File: config.mk
export PLATFORM = asap7
export DESIGN_NAME = conv_stream_tx
export DESIGN_NICKNAME = d
export VERILOG_FILES = /design/src/rtl/conv_stream_tx.sv
export SDC_FILE = /design/constraint.sdc
export NUM_CORES = 1
export LEC_CHECK = 0
export BUFFER_PORTS_ARGS = -buffer_cell BUFx4_ASAP7_75t_R
export CORE_MARGIN = 1
export CORE_UTILIZATION = 57
export CORNER = BC
export DETAILED_ROUTE_END_ITERATION = 6
export GPL_TIMING_DRIVEN = 1
export MAX_ROUTING_LAYER = M5
export PLACE_DENSITY_LB_ADDON = 0.25
export SLEW_MARGIN = 30
export SYNTH_ARGS = -nofsm -noshare
export SYNTH_HDL_FRONTEND = slang
export SYNTH_SLANG_ARGS = --single-unit
File: constraint.sdc
# times in ps, capacitances in fF
create_clock -name clk -period 320 [get_ports clk]
set_input_delay 64 -clock clk [delete_from_list [all_inputs] [get_ports clk]]
set_output_delay 64 -clock clk [all_outputs]
set_load 0.5 [all_outputs]
File: src/rtl/conv_stream_tx.sv
// rtl/conv_stream_tx.sv - transmit sequencer feeding filter/image beats to the convolution engine
module conv_stream_tx #(
  parameter int GAP_CYCLES     = 1,
  parameter int TIMEOUT_CYCLES = 1024
) (
  input  logic       clk,
  input  logic       rst_n,
  input  logic       wr_en,
  input  logic       wr_sel,
  input  logic [6:0] wr_addr,
  input  logic [7:0] wr_data,
  input  logic       start,
  input  logic       cfg_filter_size,
  input  logic [3:0] cfg_image_size,
  input  logic       cfg_pad_mode,
  input  logic       cfg_act_mode,
  output logic       busy,
  output logic       done,
  output logic       timeout,
  output logic       err,
  output logic [6:0] result_cnt,
  output logic       filter_valid,
  output logic       image_valid,
  output logic       filter_size,
  output logic [3:0] image_size,
  output logic       pad_mode,
  output logic       act_mode,
  output logic [7:0] in_data,
  input  logic       conv_out_valid
);

  localparam int WW = $clog2(TIMEOUT_CYCLES + 1);
  localparam logic [WW-1:0] WAIT_LAST = WW'(TIMEOUT_CYCLES - 1);
  localparam logic [6:0]    GAP_LAST  = 7'((GAP_CYCLES > 0) ? GAP_CYCLES - 1 : 0);

  typedef enum logic [2:0] {IDLE, SEND_FILT, GAP, SEND_IMG, WAIT_RES, COLLECT, DONE} state_e;

  state_e        state_q, state_d;
  logic [6:0]    idx_q, idx_d;
  logic [WW-1:0] wait_q, wait_d;
  logic [6:0]    cnt_q, cnt_d;
  logic          cfg_fs_q, cfg_fs_d, cfg_pad_q, cfg_pad_d, cfg_act_q, cfg_act_d;
  logic [3:0]    cfg_is_q, cfg_is_d;
  logic          busy_q, busy_d, done_q, done_d, timeout_q, timeout_d, err_q, err_d;
  logic          fv_q, fv_d, iv_q, iv_d, fs_q, fs_d, pad_q, pad_d, act_q, act_d;
  logic [3:0]    is_q, is_d;
  logic [7:0]    data_q, data_d;

  logic [7:0] filt_q [25];
  logic [7:0] img_q  [64];

  logic       we_f, we_i, size_ok;
  logic [6:0] filt_last, img_len, img_last;
  logic [7:0] rd_f, rd_i;

  // Host writes are blocked for the whole transfer so the engine sees a stable snapshot.
  assign we_f      = wr_en & ~busy_q & ~wr_sel & (wr_addr < 7'd25);
  assign we_i      = wr_en & ~busy_q &  wr_sel & (wr_addr < 7'd64);
  assign size_ok   = (cfg_image_size >= 4'd4) && (cfg_image_size <= 4'd8);
  assign filt_last = cfg_fs_q ? 7'd24 : 7'd8;
  assign img_len   = 7'({3'b000, cfg_is_q} * {3'b000, cfg_is_q});
  assign img_last  = img_len - 7'd1;

  // Sample buffers; intentionally not reset so contents survive an aborted transfer.
  always_ff @(posedge clk) begin
    if (we_f) filt_q[wr_addr[4:0]] <= wr_data;
    if (we_i) img_q[wr_addr[5:0]]  <= wr_data;
  end

  // Next-state logic; outputs are derived from the next state so they register in step with it.
  always_comb begin
    state_d   = state_q;
    idx_d     = idx_q;
    wait_d    = wait_q;
    cnt_d     = cnt_q;
    cfg_fs_d  = cfg_fs_q;
    cfg_is_d  = cfg_is_q;
    cfg_pad_d = cfg_pad_q;
    cfg_act_d = cfg_act_q;
    timeout_d = 1'b0;
    err_d     = 1'b0;
    case (state_q)
      IDLE: begin
        if (start) begin
          if (size_ok) begin
            cfg_fs_d  = cfg_filter_size;
            cfg_is_d  = cfg_image_size;
            cfg_pad_d = cfg_pad_mode;
            cfg_act_d = cfg_act_mode;
            cnt_d     = 7'd0;
            idx_d     = 7'd0;
            state_d   = SEND_FILT;
          end else begin
            err_d = 1'b1;
          end
        end
      end
      SEND_FILT: begin
        if (idx_q == filt_last) begin
          idx_d   = 7'd0;
          state_d = (GAP_CYCLES == 0) ? SEND_IMG : GAP;
        end else begin
          idx_d = idx_q + 7'd1;
        end
      end
      GAP: begin
        if (idx_q == GAP_LAST) begin
          idx_d   = 7'd0;
          state_d = SEND_IMG;
        end else begin
          idx_d = idx_q + 7'd1;
        end
      end
      SEND_IMG: begin
        if (idx_q == img_last) begin
          idx_d   = 7'd0;
          wait_d  = '0;
          state_d = WAIT_RES;
        end else begin
          idx_d = idx_q + 7'd1;
        end
      end
      WAIT_RES: begin
        if (conv_out_valid) begin
          cnt_d   = 7'd1;
          state_d = COLLECT;
        end else if (wait_q == WAIT_LAST) begin
          timeout_d = 1'b1;
          state_d   = DONE;
        end else begin
          wait_d = wait_q + WW'(1);
        end
      end
      COLLECT: begin
        if (conv_out_valid) begin
          if (cnt_q != 7'd127) cnt_d = cnt_q + 7'd1;
        end else begin
          state_d = DONE;
        end
      end
      DONE:    state_d = IDLE;
      default: state_d = IDLE;
    endcase

    // A write landing on the same edge as the first read is forwarded.
    rd_f = (we_f && (wr_addr[4:0] == idx_d[4:0])) ? wr_data : filt_q[idx_d[4:0]];
    rd_i = (we_i && (wr_addr[5:0] == idx_d[5:0])) ? wr_data : img_q[idx_d[5:0]];

    fv_d   = (state_d == SEND_FILT);
    iv_d   = (state_d == SEND_IMG);
    fs_d   = fv_d & cfg_fs_d;
    pad_d  = fv_d & cfg_pad_d;
    act_d  = fv_d & cfg_act_d;
    is_d   = iv_d ? cfg_is_d : 4'd0;
    data_d = fv_d ? rd_f : (iv_d ? rd_i : 8'd0);
    busy_d = (state_d != IDLE);
    done_d = (state_d == DONE);
  end

  // State, counters, latched configuration and registered outputs.
  always_ff @(posedge clk or negedge rst_n) begin
    if (!rst_n) begin
      state_q   <= IDLE;
      idx_q     <= 7'd0;
      wait_q    <= '0;
      cnt_q     <= 7'd0;
      cfg_fs_q  <= 1'b0;
      cfg_is_q  <= 4'd0;
      cfg_pad_q <= 1'b0;
      cfg_act_q <= 1'b0;
      busy_q    <= 1'b0;
      done_q    <= 1'b0;
      timeout_q <= 1'b0;
      err_q     <= 1'b0;
      fv_q      <= 1'b0;
      iv_q      <= 1'b0;
      fs_q      <= 1'b0;
      pad_q     <= 1'b0;
      act_q     <= 1'b0;
      is_q      <= 4'd0;
      data_q    <= 8'd0;
    end else begin
      state_q   <= state_d;
      idx_q     <= idx_d;
      wait_q    <= wait_d;
      cnt_q     <= cnt_d;
      cfg_fs_q  <= cfg_fs_d;
      cfg_is_q  <= cfg_is_d;
      cfg_pad_q <= cfg_pad_d;
      cfg_act_q <= cfg_act_d;
      busy_q    <= busy_d;
      done_q    <= done_d;
      timeout_q <= timeout_d;
      err_q     <= err_d;
      fv_q      <= fv_d;
      iv_q      <= iv_d;
      fs_q      <= fs_d;
      pad_q     <= pad_d;
      act_q     <= act_d;
      is_q      <= is_d;
      data_q    <= data_d;
    end
  end

  assign busy         = busy_q;
  assign done         = done_q;
  assign timeout      = timeout_q;
  assign err          = err_q;
  assign result_cnt   = cnt_q;
  assign filter_valid = fv_q;
  assign image_valid  = iv_q;
  assign filter_size  = fs_q;
  assign image_size   = is_q;
  assign pad_mode     = pad_q;
  assign act_mode     = act_q;
  assign in_data      = data_q;

endmodule

==> results of run 1 <==
==> stage by stage <==
| stage | hold WS [ps] | worst slack, ps | cells |
|---|---|---|---|
| 3_5_place_dp | 42.71 | -56.87 | 4391 |
| 3_3_place_gp | 41.26 | -56.69 | 4391 |
| 2_1_floorplan | 39.98 | -30.97 | 4178 |
| 4_1_cts | 1.594 | -55.11 | 4466 |
| 5_1_grt | 1.194 | -66.96 | 4472 |
| 6_report | 2.066 | -62.18 | 4472 |
==> power by group <==
group	switching (mW)	internal (mW)
combinational	0.110	0.0267
sequential	0	3.52
clock	1.33	1.60
total	1.44	5.15
==> worst max path at each step <==
stage               cells past startpoint              endpoint  slack, ps                   from
floorplan                              15  in_data[6]$_DFF_PN0_        -31  cfg_is_q[3]$_DFF_PN0_
global placement                       14  in_data[6]$_DFF_PN0_        -57      cfg_image_size[3]
detailed placement                     14  in_data[2]$_DFF_PN0_        -57      cfg_image_size[3]
CTS                                    16  in_data[6]$_DFF_PN0_        -55  cfg_is_q[1]$_DFF_PN0_
global route                           16  in_data[6]$_DFF_PN0_        -67  cfg_is_q[1]$_DFF_PN0_
finish                                 16  in_data[6]$_DFF_PN0_        -62  cfg_is_q[1]$_DFF_PN0_
==> critical path, cell delays in order (launching register included) <==
cell	delay, ps
DFFASRHQNx1	47
BUFx6f	20
XNOR2x1	18
AO21x1	18
AO222x2	31
OA31x2	22
BUFx6f	16
OR2x6	18
AOI21x1	23
INVx3	19
BUFx6f	19
AOI221x1	14
BUFx3	17
NAND2x2	9
OAI21x1	25
AO21x1	20
AO32x1	19
==> metal layers <==
layer | vias to the layer above | wire, µm | track usage
M1 | 14371 | - | -
M2 | 21037 | 4770 | 0.3381
M3 | 2344 | 6050 | 0.2745
M4 | 185 | 1438 | 0.02733
M5 | 0 | 258 | 0.01920
M6 | 0 | 0 | -
M7 | - | 0 | -
==> cell usage after synthesis (all sizes together), types with 17 or more instances <==
cell	n	share of area
NOR2	581	0.093
OAI21	44	0.0094
OA211	269	0.058
AND4	23	0.0043
AO221	72	0.019
INV	133	0.011
OAI22	25	0.0067
DFFASRHQN	56	0.039
DFFHQN	712	0.38
BUF	433	0.059
AND2	95	0.015
AOI211	87	0.028
AOI21	32	0.0069
AO32	19	0.0041
OR3	43	0.0069
OR2	17	0.0029
OA21	255	0.048
OR4	34	0.0064
AND3	141	0.023
AO21	743	0.12
NAND2	253	0.041
==> state kept, by name, indices dropped and copies added (netlist names) <==
name          cells
img_q           512
filt_q          200
wait_q           11
in_data           8
idx_q             7
result_cnt        7
cfg_is_q          4
image_size        4
state_q           3
act_mode          1
busy              1
cfg_act_q         1
cfg_fs_q          1
cfg_pad_q         1
done              1
err               1
filter_size       1
filter_valid      1
image_valid       1
pad_mode          1
timeout           1
==> layout make-up <==
type,instances,area (µm²)
timing repair buffer,369,39.26
sequential,768,228.8
tap,286,8.340
timing repair inverter,1,0.05832
fill,4819,366.3
inverter,133,5.992
clock buffer,61,17.67
multi-input combinational,2788,278.0
clock inverter,10,2.143
tie,56,2.449
==> what timing repair did <==
action,CTS,global route
pin swaps,15,0
hold endpoints to repair,0,0
endpoints found under the setup margin,8,8
resized for setup,23,1
cloned,1,0
setup buffers,3,4
==> cell families (layout without fill, tap and decap cells) <==
kind of cell	count (synthesis)	count (layout)	share of synthesized area
AO/OA/AOI/OAI	1578	1578	0.3108
other	1	56	0.00008031
flip-flops	768	768	0.4202
buffers and inverters	566	574	0.07027
AND/OR/NAND/NOR	1201	1201	0.1960
XOR/XNOR	9	9	0.002730
==> reports/metrics.cfg, run 1 <==
[global_routing]
grt-ovfl-total=0
grt_pass1_vias=33194
track_usage=0.1763
grt_start_max_net_pins=111
grt_pass1_wl_mm=18.80

[synthesis]
synthCells=4123
synth_area_um2=544.7
ys_warn_count=1
synthFlopType=DFFHQNx1
ys_ff_latch=768
syn_area_per_cell_um2=0.1321
synth_seq_area_share=0.4202
synth_cell_types=44
synthArstFlopShare=0.07292

[critical_path]
critPathArrivalTime_ps=439
crit_required_ps=377
critPathMaxFanout=8
cp-end-kind=flip-flop
worst_setup_path_start_kind=flip-flop
rr_worst_depth=16
regToRegSetupSlack_ps=-62
rr_startpoint=cfg_is_q[1]$_DFF_PN0_
rr_endpoint=in_data[6]$_DFF_PN0_
crit_type=flip-flop to flip-flop

[cells_and_area]
layout_commonest_cell=AO21x1
nets=4185
syn2layout_area_growth_pct=6.995
stdcell_area_um2=582.7
antenna_cells=0
postLayoutCoreUtil=0.6140
layout.cells.most_common_list=AO21x1, DFFHQNx1, NOR2x1
drive_gt1_frac=0.2664

[drt]
via_per_inst=8.483
drt-initial-drc-count=978
via_count=37937
drc=0
wl_per_cell_um=2.799
drtPass1Iterations=5
detail-route-antenna-nets=0
wl_mm=12.52

[outcome]
status=finished with violations
violations=setup timing

[power_and_ir_drop]
fin_total_pwr_mw=6.588
irDropWorstVdd_mv=6.154
power.density_mw_per_mm2=11300
p_leak_nw=421.8

[clocking]
clk_latency_ps=77
cts_tree=built
cts_sinks=768
clk_pin_slew_worst_paths_ps=17
cts_max_level=2
cts_hold_buffers=0
clk_path_buf_depth=3
cts.root.buffer_cell=BUFx8
cts_buffers=40

[timing]
slew-limit-headroom=0.3862
slew_violations=0
worst_slack_ps=-62.18
finalSetupTns_ps=-480.7
max_freq_ghz=2.617
finalSetupViolCount=8
period_share=1.194
fin_crit_ps=382.2
rsz0062_at_grt=true
timing.final.hold_violations=0
worst_pin_slew_ps=196.4
clock_skew_ps=9.663

[floorplan]
fp.coreArea_um2=949.1
placementRows=114
die_h_um=32.91
die-area_mm2=0.001083
fp.dieW_um=32.91
top_level_ports=56
start_util=0.5739

[place]
port_buffers=55
gp_congestion=0.6651
dpl.hpwl_mm=8.208
placed_cell_area_um2=560.6

[flow_run]
drv_cap=0

[hold_path]
hp-class=primary input to asynchronous set/reset pin

No activity file was read; power rests on OpenSTA's default activity.
==> run 2: changes to the inputs <==
--- a/config.mk
+++ b/config.mk
@@ -7,8 +7,9 @@
 export LEC_CHECK = 0
 export BUFFER_PORTS_ARGS = -buffer_cell BUFx4_ASAP7_75t_R
 export CORE_MARGIN = 1
-export CORE_UTILIZATION = 57
+export CORE_UTILIZATION = 65
 export CORNER = BC
+export CTS_BUF_LIST = BUFx4_ASAP7_75t_R BUFx8_ASAP7_75t_R
 export DETAILED_ROUTE_END_ITERATION = 6
 export GPL_TIMING_DRIVEN = 1
 export MAX_ROUTING_LAYER = M5
==> constraint.sdc (replaced) <==
# times in ps, capacitances in fF
create_clock -name clk -period 370 [get_ports clk]
set_input_delay 74 -clock clk [delete_from_list [all_inputs] [get_ports clk]]
set_output_delay 74 -clock clk [all_outputs]
set_load 0.5 [all_outputs]
==> reports/metrics.cfg, run 2 (synthesis gave the netlist of run 1 again) <==
[outcome]
status=finished with violations
violations=setup timing

[drt]
wl_mm=12.48  ; -0.29%
wl_per_cell_um=2.823  ; +0.86%
dr_wl_m3_mm=6.058  ; +0.13%
drt-initial-drc-count=1208  ; +24%
via_per_inst=8.631  ; +1.7%
drc=0  ; unchanged
drtPass1Iterations=4  ; -1
detail-route-antenna-nets=0  ; unchanged
via_count=38158  ; +0.58%
m2_length_mm=4.419  ; -7.4%
dr_wl_m4_mm=1.650  ; +15%

[cells_and_area]
largest_register_ffs=512  ; unchanged
postLayoutCoreUtil=0.6952  ; +0.08115
layout_commonest_cell=AO21x1
nets=4116  ; -1.6%
drive_gt1_frac=0.2604  ; -0.005955
antenna_cells=0  ; unchanged
multiInputGateArea_um2=277.9  ; about the same
layout.cells.most_common_list=AO21x1, DFFHQNx1, NOR2x1
syn2layout_area_growth_pct=5.533
num-fill-cells=4110  ; -15%
seq_area_um2=228.8  ; unchanged

[timing]
clock_skew_ps=5.720  ; -3.942 ps
finalSetupViolCount=8  ; unchanged
fin_crit_ps=382.3  ; +0.1337 ps
period_share=1.033  ; -0.1610
worst_slack_ps=-12.31  ; +49.87 ps
worst_pin_slew_ps=246.6  ; +50.19 ps
slew_violations=0  ; unchanged
slew-limit-headroom=0.2293  ; -0.1568
rsz0062_at_grt=true
timing.final.hold_violations=0  ; unchanged
whs_ps=10.44  ; +8.373 ps
max_freq_ghz=2.616  ; about the same

[floorplan]
die_h_um=30.95  ; -6.0%
die-area_um2=957.7  ; -12%
placementRows=106  ; -7.0%
top_level_ports=56  ; unchanged
fp.dieW_um=30.95  ; -6.0%
fp.coreArea_um2=826.8  ; -13%
start_util=0.6587  ; +0.08484

[clocking]
cts_hold_buffers=0  ; unchanged
cts_sinks=768  ; unchanged
cts_buffers=88  ; +120%
clk_path_buf_depth=3  ; unchanged
clk_latency_ps=75  ; -2 ps
cts.root.buffer_cell=BUFx8
cts_max_level=3  ; +1
cts_tree=built
clk_pin_slew_worst_paths_ps=12  ; -4 ps

[critical_path]
crit_required_ps=429  ; +52 ps
crit_type=flip-flop to flip-flop
worst_setup_path_start_kind=flip-flop
cp-end-kind=flip-flop
critPathArrivalTime_ps=441  ; +2 ps
critPathMaxFanout=12  ; +4

[place]
dpl.hpwl_mm=7.946  ; -3.2%
port_buffers=55  ; unchanged
gp_congestion=0.6818  ; +2.5%
dp_slack_ps=-16.65  ; +40.22 ps

[global_routing]
track_usage=0.1972  ; +0.02089
grt_pass1_vias=33194  ; unchanged
grt-ovfl-total=0  ; unchanged
grt_start_max_net_pins=97  ; -13%
grt_pass1_wl_mm=18.62  ; -0.98%

[hold_path]
hp-class=primary input to asynchronous set/reset pin

[power_and_ir_drop]
power.density_mw_per_mm2=10190  ; -9.9%
irDropWorstVdd_mv=4.178  ; -32%
p_leak_nw=406.4  ; -3.7%

[flow_run]
drv_cap=0  ; unchanged

-- run 2: cell count changes in the layout (fill, tap and decap cells not counted), moves of 3 or more --
cell and change:
BUFx3 -97, BUFx12f +4, CKINVDCx5p33 -3, INVx2 +12
BUFx12 -12, BUFx16f -37, BUFx6f -24, BUFx24 -5
BUFx8 +107, BUFx4 +23
-- run 2: final timing paths --
kind,slack [ps],start,to,depth (start not counted)
worst max-delay path,-12,cfg_is_q[3]$_DFF_PN0_,in_data[1]$_DFF_PN0_,15
worst min register to register,42,wait_q[3]$_DFFE_PN0P_,wait_q[3]$_DFFE_PN0P_,1
max in group asynchronous,310,rst_n,in_data[2]$_DFF_PN0_,1
min in group clk,21,cfg_pad_mode,cfg_pad_q$_DFF_PN0_,2
worst min-delay path,10,rst_n,image_valid$_DFF_PN0_,1
worst max register to register,-12,cfg_is_q[3]$_DFF_PN0_,in_data[1]$_DFF_PN0_,15
-- run 2: critical path, stage by stage, from the launching register on --
cell and delay (ps):
DFFASRHQNx1 43, BUFx6f 18, XNOR2x1 17, OA211x2 23
OR5x1 34, OA31x2 23, OAI21x1 22, AND2x4 22
CKINVDCx8 9, BUFx12f 20, BUFx4f 21, OA211x2 25
AOI211x1 19, OR4x1 17, AO21x1 16, AO32x1 19
-- run 2: routing by layer --
layer	GRT usage	part of all wire
M2	0.3651	0.35
M3	0.3054	0.49
M4	0.03720	0.13
M5	0.03138	0.028
M6	-	0
M7	-	0
-- run 2: through the flow --
step	TNS (ps)	instances	cell area [µm²]	total power [mW]
finish	-71.65	4421	574.8	5.854
global route	-99.60	4421	574.8	5.950
CTS	-17.51	4413	572.9	5.847
detailed placement	-125.4	4254	548.6	3.270
global placement	-121.1	4253	548.3	3.269
floorplan	0	4178	547.1	3.238
-- run 2: report_power, final --
group          switching [mW]  internal, mW  total (mW)
Combinational          0.0947        0.0198       0.115
Sequential                  0          3.05        3.05
Clock                    1.16          1.53        2.69
Total                    1.25          4.60        5.85
-- run 2: timing repair --
item,in CTS,in global routing
setup buffers,2,7
gates cloned,0,1
pin swaps,12,10
gates resized for setup,18,16
setup endpoints to repair,8,8
-- run 2: cell type report --
| class | instances | area share |
|---|---|---|
| clock buffer | 135 | 0.03818 |
| multi-input combinational | 2788 | 0.4835 |
| inverter | 133 | 0.01076 |
| clock inverter | 22 | 0.002562 |
| tap | 266 | 0.01349 |
| timing repair buffer | 253 | 0.04913 |
| sequential | 768 | 0.3981 |
| tie | 56 | 0.004261 |
